`src/rtl/aes_coproc_pkg.sv`:
```
// Shared types and constants for the AES coprocessor responder.
package aes_coproc_pkg;

   typedef enum logic [1:0] {
      IDLE    = 2'd0,
      GATHER  = 2'd1,
      COMPUTE = 2'd2,
      DRAIN   = 2'd3
   } state_t;

   localparam int AES_WORDS = 4;
   localparam int BEAT_W    = 2;

   typedef logic [4:0] reg_idx_t;

endpackage

```
`src/rtl/aes_core.sv`:
```
// Single combinational cipher round shared by encrypt and decrypt:
// encrypt = AddRoundKey then a one-byte rotation towards the high end;
// decrypt undoes it (rotate back, then remove the key).
module aes_core (
   input  logic [127:0] data,
   input  logic [127:0] key,
   input  logic         dec,
   output logic [127:0] result
);

   logic [127:0] keyed;

   assign keyed  = data ^ key;
   assign result = dec ? ({data[7:0], data[127:8]} ^ key)
                       : {keyed[119:0], keyed[127:120]};

endmodule

```
`src/rtl/aes_coproc_resp.sv`:
```
// Responder end of the CPU AES-instruction interface: takes a command,
// gathers four key/data beats, runs aes_core, then streams four result
// words back with their destination register indices.
//
// state   | meaning
// IDLE    | waiting for a command; cmd_ready high unless flushing
// GATHER  | collecting operand beats 0..3 into key_buf / data_buf
// COMPUTE | core settling for COMPUTE_CYCLES cycles, then capture res_buf
// DRAIN   | presenting result beats 0..3; beat-3 handshake ends the op
module aes_coproc_resp
   import aes_coproc_pkg::*;
#(
   parameter int COMPUTE_CYCLES = 1,
   parameter int CNT_W          = 16
) (
   input  logic             clk,
   input  logic             reset_n,
   input  logic             flush,
   input  logic             cmd_valid,
   output logic             cmd_ready,
   input  logic             cmd_dec,
   input  logic [4:0]       cmd_rd,
   input  logic             op_valid,
   output logic             op_ready,
   input  logic [31:0]      op_key,
   input  logic [31:0]      op_data,
   output logic             res_valid,
   input  logic             res_ready,
   output logic [31:0]      res_word,
   output logic [4:0]       res_rd,
   output logic             res_last,
   output logic             busy,
   output logic [CNT_W-1:0] op_count
);

   localparam logic [BEAT_W-1:0] LAST_BEAT = BEAT_W'(AES_WORDS - 1);
   localparam logic [3:0]        COMP_LAST = 4'(COMPUTE_CYCLES - 1);
   localparam logic [CNT_W-1:0]  CNT_MAX   = '1;

   state_t            state;
   logic [BEAT_W-1:0] beat;
   logic [3:0]        comp_cnt;
   logic [127:0]      key_buf;
   logic [127:0]      data_buf;
   logic [127:0]      res_buf;
   logic [127:0]      core_out;
   logic              dec_q;
   reg_idx_t          rd_base;
   logic              cmd_hs;
   logic              op_hs;
   logic              res_hs;

   aes_core u_core (
      .data   (data_buf),
      .key    (key_buf),
      .dec    (dec_q),
      .result (core_out)
   );

   // Readies and res_valid drop during flush so no handshake can land in that cycle.
   assign cmd_ready = (state == IDLE)   & ~flush;
   assign op_ready  = (state == GATHER) & ~flush;
   assign res_valid = (state == DRAIN)  & ~flush;
   assign busy      = (state != IDLE);

   // Result data is a pure function of registered state, zero outside DRAIN.
   assign res_word = (state == DRAIN) ? res_buf[{beat, 5'd0} +: 32] : '0;
   assign res_rd   = (state == DRAIN) ? reg_idx_t'(rd_base + reg_idx_t'(beat)) : '0;
   assign res_last = (state == DRAIN) & (beat == LAST_BEAT);

   assign cmd_hs = cmd_valid & cmd_ready;
   assign op_hs  = op_valid  & op_ready;
   assign res_hs = res_valid & res_ready;

   // Sequencer: flush beats every state transition; op_count only moves on the final result beat.
   always_ff @(posedge clk or negedge reset_n) begin
      if (!reset_n) begin
         state    <= IDLE;
         beat     <= '0;
         comp_cnt <= '0;
         key_buf  <= '0;
         data_buf <= '0;
         res_buf  <= '0;
         dec_q    <= 1'b0;
         rd_base  <= '0;
         op_count <= '0;
      end else if (flush) begin
         state    <= IDLE;
         beat     <= '0;
         comp_cnt <= '0;
      end else begin
         case (state)
            IDLE: begin
               if (cmd_hs) begin
                  dec_q   <= cmd_dec;
                  rd_base <= cmd_rd;
                  beat    <= '0;
                  state   <= GATHER;
               end
            end
            GATHER: begin
               if (op_hs) begin
                  key_buf[{beat, 5'd0} +: 32]  <= op_key;
                  data_buf[{beat, 5'd0} +: 32] <= op_data;
                  beat                         <= beat + 1'b1;
                  if (beat == LAST_BEAT) begin
                     comp_cnt <= '0;
                     state    <= COMPUTE;
                  end
               end
            end
            COMPUTE: begin
               comp_cnt <= comp_cnt + 1'b1;
               if (comp_cnt == COMP_LAST) begin
                  res_buf <= core_out;
                  beat    <= '0;
                  state   <= DRAIN;
               end
            end
            DRAIN: begin
               if (res_hs) begin
                  beat <= beat + 1'b1;
                  if (beat == LAST_BEAT) begin
                     state <= IDLE;
                     if (op_count != CNT_MAX) begin
                        op_count <= op_count + 1'b1;
                     end
                  end
               end
            end
            default: state <= IDLE;
         endcase
      end
   end

endmodule

```
`config.mk`:
```
export PLATFORM = asap7
export DESIGN_NAME = aes_coproc_resp
export DESIGN_NICKNAME = d
export VERILOG_FILES = /design/src/rtl/aes_coproc_pkg.sv /design/src/rtl/aes_core.sv /design/src/rtl/aes_coproc_resp.sv
export SDC_FILE = /design/constraint.sdc
export NUM_CORES = 1
export LEC_CHECK = 0
export BUFFER_PORTS_ARGS = -buffer_cell BUFx2_ASAP7_75t_R
export CAP_MARGIN = 15
export CORE_UTILIZATION = 56
export CORNER = BC
export DETAILED_ROUTE_END_ITERATION = 6
export PLACE_DENSITY = 0.9
export SLEW_MARGIN = 20
export SYNTH_ARGS = -nofsm -noshare
export SYNTH_HDL_FRONTEND = slang
export SYNTH_HIERARCHICAL = 1
export SYNTH_MINIMUM_KEEP_SIZE = 0
export SYNTH_SLANG_ARGS = --single-unit
export TNS_END_PERCENT = 100
```
`constraint.sdc`:
```
# times in ps, capacitances in fF
create_clock -name clk -period 301 [get_ports clk]
set_clock_uncertainty 10 [all_clocks]
set_input_delay 60.2 -clock clk [delete_from_list [all_inputs] [get_ports clk]]
set_output_delay 60.2 -clock clk [all_outputs]
set_load 1 [all_outputs]
```
Word-level counts from Yosys, hierarchy flattened --
Index checks and enable logic that the tools add are counted.
Word-level totals: output and inout bits 58, flip-flop bits (word level) 414, word-level logic and storage cells 73
Operators by class: add/sub/neg operators 5, shift operators 4, equality and inequality tests 11, reduce and logical (&&, ||, !) cells 11, bitwise gates (word level) 10, multiplexer cells 23
Operators by type and width (count):
- bitwise mux 128 bit | 2
- variable part select 32 x 9 -> 128 bit | 2
- bitwise XOR 128 bit | 2
- 2-to-1 mux 128 bit | 1
- variable shift 32 x 9 -> 128 bit (first input constant) | 1
- variable part select 128 x 8 -> 32 bit | 1
- 2-to-1 mux 32 bit | 1
- 2-to-1 mux 2 bit | 12
- adder 16 x 1 -> 16 bit (second input constant) | 1
- inequality test 16 bit (second input constant) | 1
- case mux 2 bit (4 select lines) | 2
- 2-to-1 mux 4 bit | 3
- inequality test 3 bit (second input constant) | 4
- AND reduction 3 bit | 4
- negator 7 -> 9 bit | 1
- case mux 4 bit (2 select lines) | 1
- AND 1 bit | 7
- == test 2 bit (second input constant) | 3
- inequality test 3 x 2 -> 1 bit (second input constant) | 2
- AND reduction 6 bit | 1
- adder 5 x 2 -> 5 bit | 1
- 2-to-1 mux 5 bit | 1
- AND reduction 5 bit | 1
- adder 4 x 1 -> 4 bit (second input constant) | 1
- other kinds (8) | 8

Longest topological paths before layout --
word-level depth 6, gate-level depth with buffers 9, mapped depth without buffers 6

By module --
The synthesis kept the hierarchy.
By module, submodules not included:
- aes_coproc_resp | sequential area each 156.939 um2, instances 1, cells each 1928, area an instance 281.175 um2
- aes_core | sequential area each 0.000 um2, instances 1, cells each 541, area an instance 68.176 um2

Worst setup path before layout --
No wires, ideal clock.
path type reg-to-output, from reg beat[0], to out res_rd[4], path buffers 3, arrival time 238.3 ps, cell stages (with the launch flop) 10, setup slack -7.5 ps, path through DFFASRHQNx1 > BUFx2 > BUFx2 > BUFx2 > OR2x2 > FAx1 > INVx1 > OR3x1 > XOR2x2 > AND2x2
Between the ends: longest elaborated chain between the ends 2
RTL lines:
- start: declaration | RTL line aes_coproc_resp.sv:41 | logic [BEAT_W-1:0] beat;
- start signal: assignment | RTL line aes_coproc_resp.sv:105 | beat <= beat + 1'b1;
- start signal: assignment | RTL line aes_coproc_resp.sv:122 | beat <= beat + 1'b1;
- adder 5 x 2 -> 5 bit | RTL line aes_coproc_resp.sv:68 | assign res_rd = (state == DRAIN) ? reg_idx_t'(rd_base + reg_idx_t'(beat)) : '0;
- 2-to-1 mux 5 bit | RTL line aes_coproc_resp.sv:68
- end: declaration | RTL line aes_coproc_resp.sv:30 | output logic [4:0] res_rd,
Every way passes these cells.

Final worst setup path --
from reg beat[0], to out res_word[28]
Between the ends: longest elaborated chain between the ends 2
RTL lines:
- variable part select 128 x 8 -> 32 bit | RTL line aes_coproc_resp.sv:67 | assign res_word = (state == DRAIN) ? res_buf[{beat, 5'd0} +: 32] : '0;
- 2-to-1 mux 32 bit | RTL line aes_coproc_resp.sv:67
- end: declaration | RTL line aes_coproc_resp.sv:29 | output logic [31:0] res_word,
Every way passes these cells.

==> flow_summary.json <==
{
  "clk_latency_ps": 74,
  "netlist_area_sq_um": 349.4,
  "p_leak_nw": 237.5,
  "worst_pin_slew_ps": 205.4,
  "peakVddDrop_v": 0.009241,
  "syn-instance-count": 2469,
  "clkTransAtPathRegs_ps": 20,
  "numPortBuffers": 133,
  "wl_m3_mm": 3.905,
  "fillers": 2640,
  "yosysSeqAreaShare_pct": 44.92,
  "ys_top_cells_by_area": "DFFASRHQNx1 (45%), NOR2x1 (13%), AO21x1 (10%), XNOR2x2 (6.0%), XOR2x2 (6.0%)",
  "drv_cap": 0,
  "placed_cells": 3113,
  "status": "finished, violations left",
  "multi_input_area_sq_um": 162.7,
  "antenna_left": 0,
  "final_critical_path_setup_slack_ps": -23.52,
  "min_path_type": "in -> async",
  "slew_violations": 0,
  "drtIter0Drc": 675,
  "criticalPathCategory": "reg -> out",
  "crit_path_start_kind": "flop",
  "clk_path_buf_depth": 3,
  "n_antenna_cell": 0,
  "max_freq_mhz": 3081,
  "grt_pass1_vias": 20710,
  "worstSetupEndpointType": "output port",
  "fin_nets": 3142,
  "synth_area_per_cell_sq_um": 0.1415,
  "finalHoldViolCount": 0,
  "finalPower_w": 0.01027,
  "gp_congestion": 0.6120,
  "num_vias": 23440,
  "yosysUniqueCellTypes": 30,
  "synthToLayoutAreaGrowth_pct": 14.27,
  "period_needed_ps": 324.5,
  "relSlewSlack_pct": 35.83,
  "cts_tree": "done",
  "final_cell_count_no_fill": 3263,
  "violations": "negative setup slack",
  "min_period_over_period_pct": 107.8,
  "rsz0062_at_grt": "true",
  "required_ps": 231,
  "place_hpwl_mm": 5.587,
  "powerDensity_nw_per_um2": 25730,
  "grt_overflow": 0,
  "synth_top_area_share_pct": 44.92,
  "grt_first_pass_wirelength_mm": 11.74,
  "drive_gt1_share_pct": 27.77,
  "htree_levels": 1,
  "ys_warn_count": 33,
  "synth_seq_cells": 414,
  "whs_ps": 3.306,
  "dr.pass1.iters": 4,
  "fp.dieH_microns": 26.98,
  "seqCellArea_sq_um": 156.9,
  "viasPerCell": 7.184,
  "grt_max_degree": 89,
  "clock_sinks": 414,
  "root_buffer": "BUFx8",
  "dr_wl_m4_mm": 1.344,
  "setup_viol": 40,
  "start_util_pct": 56.37,
  "core_sq_um": 619.7,
  "wl_per_cell_microns": 2.416,
  "wl_m2_mm": 2.478,
  "die_area_sq_um": 727.7,
  "track_usage_pct": 12.61,
  "crit_fanout": 9,
  "yosysTopAreaCell": "DFFASRHQNx1",
  "crit_arrival_ps": 254,
  "drt-total-wl_mm": 7.884,
  "drc": 0,
  "ioPinCount": 134,
  "die_width_microns": 26.98,
  "row_count": 92,
  "cts_made_buffers": 22
}
[cell usage in the layout, fill, tap and decap left out, types with 13 or more instances in the layout]
master         n
NOR2x1       528
AO21x1       415
DFFASRHQNx1  414
TIEHIx1      414
INVx1        349
BUFx2        169
XOR2x2       130
XNOR2x2      130
AO21x2       110
BUFx3         69
OA211x2       66
NAND2x1       52
OA21x2        39
BUFx6f        38
BUFx16f       27
NAND2x2       16
BUFx12f       13
[synth_stat cells]
cell type and instances:
NOR2x1 530, AO21x1 415, DFFASRHQNx1 414, INVx1 351
XNOR2x2 130, XOR2x2 130, AO21x2 110, BUFx2 75
NAND2x1 68, OA211x2 66, BUFx3 39, OA21x2 39
BUFx12f 22, AND4x1 13, AND2x2 11, XNOR2x1 9
AND3x1 7, BUFx6f 7, OR3x1 6, OR4x1 6
AND5x1 4, AO221x1 3, AOI21x1 3, OR5x1 3
BUFx4f 2, OAI21x1 2, FAx1 1, NOR2x2 1
OR2x2 1, TIEHIx1 1
[report_power, final]
part	switching [W]	internal [W]	leakage, nW
combinational	0.00220	0.00310	177
clock	0.000729	0.000784	8.62
sequential	0.000535	0.00293	51.6
total	0.00346	0.00681	238
[layout make-up]
cell class,count,area share [%]
Clock inverter,8,0.1607
Multi-Input combinational cell,1558,40.76
Inverter,351,3.857
Tap cell,184,1.344
Clock buffer,30,2.063
Timing Repair Buffer,304,7.969
Sequential cell,414,39.31
Tie cell,414,4.536
[cells by family after synthesis]
logic type	count (synthesis)	synth area share (%)
and+or+nand+nor	650	16.43
xor gates and xnor gates	269	12.39
AOI/OAI and AO/OA	638	17.24
buffers and inverters	496	8.948
other	1	0.01252
DFF	414	44.92
adders and majority gates	1	0.05843
[through the flow]
| step | util (%) | area [sq um] | setup WS, ps | TNS [ps] |
|---|---|---|---|---|
| floorplan | - | 367.4 | 0.2239 | 0 |
| global placement | 60.57 | 375.3 | 37.29 | 0 |
| CTS | 64.11 | 397.3 | -22.00 | -517.5 |
| global route | 64.42 | 399.2 | -30.41 | -906.4 |
| detailed placement | 60.57 | 375.3 | 40.37 | 0 |
| finish | 64.42 | 399.2 | -23.52 | -669.5 |
[layer usage]
metal / part of all wire, % / track usage [%]
M2: 31 / 30.38
M3: 50 / 25.76
M4: 17 / 3.985
M6: 0 / 0
M5: 2.0 / 1.818
M7: 0 / 0
[what timing repair did]
action                     in CTS  in global routing
pin swaps                      47                 27
setup buffers                  13                  4
gates resized for setup        88                 17
hold endpoints to repair      301                  1
setup endpoints to repair      36                 80
hold buffers                   71                  1
gates cloned                   21                  2
[critical path: stages (launching register included)]
cell         delay [ps]
DFFASRHQNx1          49
BUFx3                22
BUFx12f              16
BUFx16f              20
NAND2x1               7
OA211x2              26
OA21x2               19
BUFx3                13
[final timing paths]
kind | slack, ps | end | depth (start not counted) | startpoint
worst max-delay path | -24 | res_word[28] | 7 | beat[0]
min in group clk | 3 | key_buf[43] | 2 | op_key[11]
worst max register to register | -3 | data_buf[113] | 10 | beat[0]
worst min-delay path | 3 | key_buf[62] | 2 | reset_n
max in group asynchronous | 152 | key_buf[56] | 3 | reset_n
worst min register to register | 33 | op_count[11] | 1 | op_count[11]
[flip-flops by register name, summed over array words and instances (netlist names)]
register  cells
comp_cnt      4
op_count     16
res_buf     128
key_buf     128
data_buf    128
beat          2
state         2
rd_base       5
dec_q         1
No activity file was read; power rests on OpenSTA's default activity.
